### src/rtl/sar_result_reader_if.sv
// Result stream between the SAR result reader and the digital back-end.
//   m_valid : result available at the FIFO head
//   m_ready : consumer accepts the head result this cycle
//   m_data  : head result (averaged SAR code)
//   m_tag   : wrapping sequence tag of the head result
// master = producer (sar_result_reader), slave = consumer.
interface sar_result_reader_if #(
  parameter int DATA_W = 10,
  parameter int TAG_W  = 4
);
  logic              m_valid;
  logic              m_ready;
  logic [DATA_W-1:0] m_data;
  logic [TAG_W-1:0]  m_tag;

  modport master (output m_valid, m_data, m_tag, input m_ready);
  modport slave  (input m_valid, m_data, m_tag, output m_ready);
endinterface

### src/rtl/sar_result_reader.sv
// sar_result_reader
// Consumer side of the SAR conversion interface. A rising EOC captures the
// SAR code, 2^AVG_LOG2 codes are averaged (truncating), and each result is
// tagged and queued in a show-ahead FIFO that drains over a valid/ready stream.
// Ports:
//   clk, rst    : clock, asynchronous active-high reset
//   eoc         : end-of-conversion level from the SAR logic
//   d_in        : SAR code, sampled on the edge where eoc rises
//   clr_ovf     : synchronous clear of the sticky overflow flag
//   m           : result stream (master modport: m_valid/m_data/m_tag out, m_ready in)
//   ovf         : sticky, a result was dropped because the FIFO was full
//   fifo_level  : number of results currently held
module sar_result_reader #(
  parameter int DATA_W     = 10,
  parameter int FIFO_DEPTH = 4,
  parameter int AVG_LOG2   = 0,
  parameter int TAG_W      = 4
) (
  input  logic                          clk,
  input  logic                          rst,
  input  logic                          eoc,
  input  logic [DATA_W-1:0]             d_in,
  input  logic                          clr_ovf,
  sar_result_reader_if.master           m,
  output logic                          ovf,
  output logic [$clog2(FIFO_DEPTH):0]   fifo_level
);
  localparam int PTR_W = $clog2(FIFO_DEPTH);
  localparam int LVL_W = PTR_W + 1;
  localparam int ACC_W = DATA_W + AVG_LOG2;
  localparam int CNT_W = (AVG_LOG2 > 0) ? AVG_LOG2 : 1;
  localparam int ENT_W = DATA_W + TAG_W;
  localparam logic [CNT_W-1:0] CNT_MAX = CNT_W'((1 << AVG_LOG2) - 1);

  // Average of 2^AVG_LOG2 codes; fractional part is discarded.
  function automatic logic [DATA_W-1:0] avg_trunc(input logic [ACC_W-1:0] sum);
    logic [ACC_W-1:0] shifted;
    shifted   = sum >> AVG_LOG2;
    avg_trunc = shifted[DATA_W-1:0];
  endfunction

  // ---- Stage p0: EOC edge detect and accumulation ----
  logic              eoc_q;
  logic [ACC_W-1:0]  acc;
  logic [CNT_W-1:0]  cnt;
  logic              cap_p0;
  logic              final_p0;
  logic              push_p0;
  logic [ACC_W-1:0]  sum_p0;
  logic [DATA_W-1:0] res_p0;

  assign cap_p0   = eoc & ~eoc_q;
  assign final_p0 = (cnt == CNT_MAX);
  assign push_p0  = cap_p0 & final_p0;
  assign sum_p0   = acc + ACC_W'(d_in);
  assign res_p0   = avg_trunc(sum_p0);

  // eoc_q resets high so an EOC already high when reset releases is not
  // mistaken for a fresh conversion.
  always_ff @(posedge clk or posedge rst) begin
    if (rst) begin
      eoc_q <= 1'b1;
      acc   <= '0;
      cnt   <= '0;
    end else begin
      eoc_q <= eoc;
      if (cap_p0) begin
        if (final_p0) begin
          acc <= '0;
          cnt <= '0;
        end else begin
          acc <= sum_p0;
          cnt <= cnt + 1'b1;
        end
      end
    end
  end

  // ---- Stage p1: result FIFO ----
  logic [ENT_W-1:0] mem [FIFO_DEPTH];
  logic [PTR_W-1:0] wr_ptr;
  logic [PTR_W-1:0] rd_ptr;
  logic [LVL_W-1:0] level;
  logic [TAG_W-1:0] tag_cnt;
  logic             vld_p1;
  logic             full;
  logic             pop;
  logic             wr_en;
  logic             drop;

  assign vld_p1 = (level != '0);
  assign full   = (level == LVL_W'(FIFO_DEPTH));
  assign pop    = vld_p1 & m.m_ready;
  // A pop in the same cycle frees the slot, so a full FIFO still accepts.
  assign wr_en  = push_p0 & (~full | pop);
  assign drop   = push_p0 & full & ~pop;

  always_ff @(posedge clk) begin
    if (wr_en) mem[wr_ptr] <= {res_p0, tag_cnt};
  end

  always_ff @(posedge clk or posedge rst) begin
    if (rst) begin
      wr_ptr  <= '0;
      rd_ptr  <= '0;
      level   <= '0;
      tag_cnt <= '0;
      ovf     <= 1'b0;
    end else begin
      if (wr_en) wr_ptr <= wr_ptr + 1'b1;
      if (pop)   rd_ptr <= rd_ptr + 1'b1;
      level <= level + LVL_W'(wr_en) - LVL_W'(pop);
      // Tag advances even on a drop so the consumer can detect the loss.
      if (push_p0) tag_cnt <= tag_cnt + 1'b1;
      if (drop)         ovf <= 1'b1;
      else if (clr_ovf) ovf <= 1'b0;
    end
  end

  // ---- Stage p2: show-ahead output ----
  // Outputs are forced to zero when empty so the un-reset storage never
  // shows through, including immediately after reset.
  assign m.m_valid  = vld_p1;
  assign m.m_data   = vld_p1 ? mem[rd_ptr][ENT_W-1:TAG_W] : '0;
  assign m.m_tag    = vld_p1 ? mem[rd_ptr][TAG_W-1:0]     : '0;
  assign fifo_level = level;
endmodule
### src/flat_wrapper.sv
// flat-port wrapper written by rule: the top's interface ports become plain ports
module sar_result_reader_flat 
#(
  parameter int DATA_W     = 10,
  parameter int FIFO_DEPTH = 4,
  parameter int AVG_LOG2   = 0,
  parameter int TAG_W      = 4
)
  (clk, rst, eoc, d_in, clr_ovf, ovf, fifo_level, m_m_valid, m_m_data, m_m_tag, m_m_ready);
  sar_result_reader_if #(.DATA_W(DATA_W), .TAG_W(TAG_W)) m_i ();
  input  logic clk;
  input  logic rst;
  input  logic eoc;
  input  logic [DATA_W-1:0] d_in;
  input  logic clr_ovf;
  output logic ovf;
  output logic [$clog2(FIFO_DEPTH):0] fifo_level;
  output wire logic [$bits(m_i.m_valid)-1:0] m_m_valid;
  output wire logic [$bits(m_i.m_data)-1:0] m_m_data;
  output wire logic [$bits(m_i.m_tag)-1:0] m_m_tag;
  input wire logic [$bits(m_i.m_ready)-1:0] m_m_ready;
  assign m_m_valid = m_i.m_valid;
  assign m_m_data = m_i.m_data;
  assign m_m_tag = m_i.m_tag;
  assign m_i.m_ready = m_m_ready;
  sar_result_reader #(.DATA_W(DATA_W), .FIFO_DEPTH(FIFO_DEPTH), .AVG_LOG2(AVG_LOG2), .TAG_W(TAG_W)) u_core (.clk(clk), .rst(rst), .eoc(eoc), .d_in(d_in), .clr_ovf(clr_ovf), .m(m_i), .ovf(ovf), .fifo_level(fifo_level));
endmodule
### config.mk
export PLATFORM = ihp-sg13g2
export DESIGN_NAME = sar_result_reader_flat
export DESIGN_NICKNAME = d
export VERILOG_FILES = /design/src/rtl/sar_result_reader_if.sv /design/src/rtl/sar_result_reader.sv /design/src/flat_wrapper.sv
export SDC_FILE = /design/constraint.sdc
export NUM_CORES = 1
export LEC_CHECK = 0
export BUFFER_PORTS_ARGS = -buffer_cell sg13g2_buf_2
export CORE_MARGIN = 22
export CORE_UTILIZATION = 55
export DETAILED_ROUTE_END_ITERATION = 8
export HOLD_SLACK_MARGIN = 0.12
export PLACE_DENSITY_LB_ADDON = 0.3
export SLEW_MARGIN = 20
export SYNTH_ARGS = -nofsm -noshare
export SYNTH_HDL_FRONTEND = slang
export SYNTH_SLANG_ARGS = --single-unit
export TNS_END_PERCENT = 30
### constraint.sdc
create_clock -name clk -period 1.2 [get_ports clk]
set_input_delay 0.18 -clock clk [delete_from_list [all_inputs] [get_ports clk]]
set_output_delay 0.18 -clock clk [all_outputs]
set_load 0.1 [all_outputs]
==> impl_metrics.ini, run 1 <==
[status]
outcome = finished with violations
violations = max-fanout violations, negative setup slack

[setup_path]
startpoint_type = register
cpMaxStageDelayCell = mux4_1
crit_chain = buf_4 -> mux4_1 -> and2_2 -> buf_16
worstPathMaxFanout = 4
path_class = reg -> out
cp_num_buf_inv = 2
end_kind = output port
cp.required_ns = 1.02
critPathTopFamily = multiplexers
arrival_ns = 1.10
cp_slowest_stage_delay_ns = 0.23

[place]
gp_congestion = 0.490
dp_cells = 311
io_buffers = 33
dp_hpwl_um = 6640
placed_cell_area_mm2 = 0.00697

[clock_tree]
cts_inserted_buffers = 17
clkTransAtPathRegs_ns = 0.03
h-tree-depth = 4
cts_tree = done
cts.root.buffer_cell = buf_4
clockBufferDepth = 2
cts.sinks = 69
clk_latency_ns = 0.33

[sta]
holdWs_ns = 0.164
final-setup-viol-count = 15
maxSlewHeadroom = 0.914
final-max-slew-violation-count = 0
worst_slack_ns = -0.0780
timing_hold_violations_final = 0
grt_setup_unrepaired = true
fin_crit_sh = 1.06
finClkSkew_ns = 0.00274
min_period_ns = 1.28
fin_setup_tns_ns = -0.902
max_freq_mhz = 782
drv_fanout = 1
max_slew.worst_pin.slew_ns = 0.216

[logic_synthesis]
synth_largest_area_cell = dfrbpq_1
synth_cell_types = 30
synth-seq-area-share = 0.591
synth-seq-cells = 69
postSynthCellCount = 210
dominantRegCellSynth = dfrbpq_1
synth_area_leaders = dfrbpq_1, mux2_1, mux4_1
synth_top_area_share = 0.591
ys_warn_count = 1
synth_area_mm2 = 0.00572
syn_avg_cell_area_um2 = 27.2

[routing]
firstDrtPassIters = 4
drtAntennaViolNets = 0
routed_via_density = 5.30
drt-wirelength-per-cell_um = 24.6
drc = 0
num_vias = 1880
drtIter0Drc = 77
postRouteWirelength_um = 8720

[global_route]
grt_util_all_layers = 0.0600
grt_pass1_wl_um = 13900
antenna_found_initial = 0
overflow = 0
grt_max_degree = 17
grt_pass1_vias = 2159

[layout]
fin_area_mm2 = 0.00770
layout-drive-gt1-share = 0.268
final_nets = 357
n_antenna_cell = 0
final_cells = 355
area_growth_syn_to_layout_pct = 34.7

[pwr]
ir_worst_vdd_uv = 17700
power.leakage_nw = 219
power_density_mw_per_mm2 = 1600
power_w = 0.0123

[job]
drv_cap = 0

[floorplan]
die_w_um = 146
dieArea_mm2 = 0.0213
io_pins = 34
rows = 26
taps = 0
die_y_um = 146
initial_core_util = 0.572
core_mm2 = 0.0100

[hold_path]
hold_path.class = in -> async
==> stage by stage <==
step	worst slack, ns	utilization
global placement	0.0963	0.696
floorplan	-0.0336	-
CTS	-0.105	0.769
detailed placement	0.0723	0.696
global route	-0.147	0.770
finish	-0.0780	0.770
==> flip-flops by register name, summed over array words and instances (netlist names) <==
register and cells:
u_core.ovf 1, u_core.fifo_level 3, u_core.eoc_q 1, u_core.mem 56
u_core.wr_ptr 2, u_core.rd_ptr 2, u_core.tag_cnt 4
==> kinds of logic after synthesis <==
logic type             after synthesis  share of synthesized area
AO/OA/AOI/OAI                        4                    0.00824
flip-flops                          69                      0.591
multiplexers                        71                      0.277
other                                1                    0.00127
buffers and inverters               17                     0.0311
XOR/XNOR                            10                     0.0254
AND/OR/NAND/NOR                     38                     0.0657
==> path summary, 6_finish.rpt <==
check	slack, ns	startpoint	endpoint	cells after the start
min	0.16	rst	u_core.fifo_level[1]	2
min in group clk	0.18	m_m_ready	u_core.fifo_level[1]	4
max reg2reg	0.08	u_core.fifo_level[2]	u_core.mem[1][0]	5
min reg2reg	0.32	u_core.mem[0][4]	u_core.mem[0][4]	1
max	-0.08	u_core.rd_ptr[0]	m_m_data[8]	4
max in group asynchronous	0.83	rst	u_core.rd_ptr[1]	3
==> layout by cell type (no fill, tap or decap), drive strengths merged, types with 3 or more instances in the layout <==
master and n:
and2 15, buf 79, dfrbpq 69, dlygate4sd3 12, inv 16, mux2 57, mux4 14, nand2 6
nand3 5, nor2b 3, tiehi 56, xnor2 9
==> cell usage after synthesis, types with 2 or more instances <==
cell	count
nand2_1	5
nor4_2	2
nand3_1	5
mux2_2	9
inv_1	5
xnor2_1	9
nor2_1	2
buf_1	4
buf_8	3
dfrbpq_1	69
nor2b_1	2
mux4_1	14
buf_2	4
mux2_1	48
and2_1	14
==> report_power, final <==
part	internal (W)	switching (W)
registers	0.00463	0.000473
logic	0.00295	0.00252
clock network	0.00107	0.000643
==> final cells by class <==
type                    instances  area (um^2)
fillers                       366         2300
repair buffers                 70         1220
tie cells                      56          406
flip-flops and latches         69         3390
inverters                       5         27.2
clock inverters                11         59.9
multi-input cells             123         2180
clock buffers                  21          421
==> metal layers <==
| layer | vias up | wire length (um) | global-route usage |
|---|---|---|---|
| Metal3 | 11 | 3730 | 0.0961 |
| Metal1 | 1046 | - | - |
| Metal2 | 823 | 4940 | 0.150 |
| Metal5 | - | 0 | 0 |
| Metal4 | 0 | 60 | 0 |
==> repair_timing <==
item | in CTS | in global routing
pin swaps | 1 | 0
resized for setup | 13 | 1
endpoints found under the hold margin | 42 | 0
setup endpoints to repair | 15 | 15
setup buffers | 0 | 0
hold buffers | 12 | 0
(Power assumes the default switching activity.)
==> inputs of run 2 (changes only) <==
--- a/config.mk
+++ b/config.mk
@@ -8,6 +8,7 @@
 export BUFFER_PORTS_ARGS = -buffer_cell sg13g2_buf_2
 export CORE_MARGIN = 22
 export CORE_UTILIZATION = 55
+export CTS_BUF_LIST = sg13g2_buf_8
 export DETAILED_ROUTE_END_ITERATION = 8
 export HOLD_SLACK_MARGIN = 0.12
 export PLACE_DENSITY_LB_ADDON = 0.3
==> impl_metrics.ini, run 2 (synthesis results as in run 1) <==
[clock_tree]
cts.sinks = 69
h-tree-depth = 4
clockBufferDepth = 2
cts.root.buffer_cell = buf_8
clk_latency_ns = 0.22
clkTransAtPathRegs_ns = 0.03
cts_tree = done
cts_inserted_buffers = 17

[sta]
grt_setup_unrepaired = true
timing_hold_violations_final = 0
fin_crit_sh = 0.976
worst_slack_ns = 0.0285
min_period_ns = 1.17
maxSlewHeadroom = 0.914
max_slew.worst_pin.slew_ns = 0.216
finClkSkew_ns = 0.00332
drv_fanout = 1
final-max-slew-violation-count = 0
holdWs_ns = 0.153
fin_setup_tns_ns = 0
max_freq_mhz = 854
final-setup-viol-count = 0

[pwr]
power_density_mw_per_mm2 = 1630
p_int_w = 0.00863
power_frac_comb = 0.445
power.leakage_nw = 226
pwr-share-clk = 0.139
swShare = 0.297
power_switching_w = 0.00364
ir_worst_vdd_uv = 15100
p_seq_frac = 0.416

[global_route]
grt_pass1_vias = 2132
grt_max_degree = 17
overflow = 0
antenna_found_initial = 0
grt_pass1_wl_um = 13700
grt_util_all_layers = 0.0591

[setup_path]
end_kind = output port
arrival_ns = 0.99
path_class = reg -> out
startpoint_type = register
cp.required_ns = 1.02
worstPathMaxFanout = 4

[layout]
n_antenna_cell = 0
final_nets = 346
fin_area_mm2 = 0.00752
final_cells = 344
regMostFlops = u_core.mem
final_cell_mix = dfrbpq_1, tiehi, mux2_1
mostFrequentLayoutCell = dfrbpq_1
area_growth_syn_to_layout_pct = 31.6
fillers = 378
layout-drive-gt1-share = 0.276
largest_register_ffs = 56

[place]
placed_cell_area_mm2 = 0.00697
io_buffers = 33
dp_cells = 311
gp_congestion = 0.490
dp_hpwl_um = 6640
pre_cts_ws_ns = 0.0723

[floorplan]
core_mm2 = 0.0100
io_pins = 34
rows = 26
taps = 0
die_w_um = 146
die_y_um = 146
initial_core_util = 0.572
dieArea_mm2 = 0.0213

[job]
drv_cap = 0

[hold_path]
hold_path.class = in -> reg

[status]
violations = max-fanout violations
outcome = finished with violations

[routing]
postRouteWirelength_um = 8660
firstDrtPassIters = 4
routed_via_density = 5.42
drtAntennaViolNets = 0
drc = 0
drtIter0Drc = 83
num_vias = 1866
drt-wirelength-per-cell_um = 25.2
==> run 2: per-stage QoR <==
stage | utilization | power [W]
2_1_floorplan | - | 0.00841
3_3_place_gp | 0.696 | 0.0104
3_5_place_dp | 0.696 | 0.0105
4_1_cts | 0.749 | 0.0123
5_1_grt | 0.752 | 0.0127
6_report | 0.752 | 0.0123
==> run 2: worst paths after layout <==
kind | cells past startpoint | end | slack [ns] | start
max | 4 | m_m_data[8] | 0.03 | u_core.rd_ptr[0]
min | 3 | u_core.ovf | 0.15 | clr_ovf
max reg2reg | 5 | u_core.mem[1][0] | 0.08 | u_core.fifo_level[2]
min reg2reg | 1 | u_core.mem[0][4] | 0.32 | u_core.mem[0][4]
max in group asynchronous | 3 | u_core.rd_ptr[1] | 0.72 | rst
min in group asynchronous | 2 | u_core.fifo_level[1] | 0.27 | rst
==> run 2: power by group through the flow <==
stage	sequential, W	clock [W]	combinational (W)
after floorplan	0.00506	0	0.00334
after global placement	0.00511	0	0.00531
after detailed placement	0.00514	0	0.00537
after CTS	0.00512	0.00175	0.00544
after global routing	0.00521	0.00183	0.00568
final	0.00511	0.00171	0.00546
==> run 2: worst max-delay path, cell delays in order, from the launching register on <==
cell and delay [ns]:
dfrbpq_2 0.20, buf_4 0.13, mux4_1 0.24, and2_2 0.11
buf_16 0.09
==> run 2: area by class of cell <==
| cell class | instances | area [um^2] | share of cell area |
|---|---|---|---|
| sequential | 69 | 3390 | 0.450 |
| multi-input combinational | 123 | 2180 | 0.290 |
| timing repair buffer | 59 | 1040 | 0.138 |
| tie | 56 | 406 | 0.0540 |
| clock buffer | 17 | 401 | 0.0533 |
| clock inverter | 15 | 81.6 | 0.0109 |
| inverter | 5 | 27.2 | 0.00362 |
==> run 2: timing repair <==
action	CTS	global route
endpoints found under the hold margin	1	0
resized for setup	7	7
setup buffers	0	0
hold buffers	1	0
pin swaps	0	1
endpoints found under the setup margin	15	15
==> run 2: layer usage <==
metal	wire (um)	GRT usage
Metal4	85	0
Metal2	4820	0.147
Metal5	0	0
Metal3	3750	0.0958
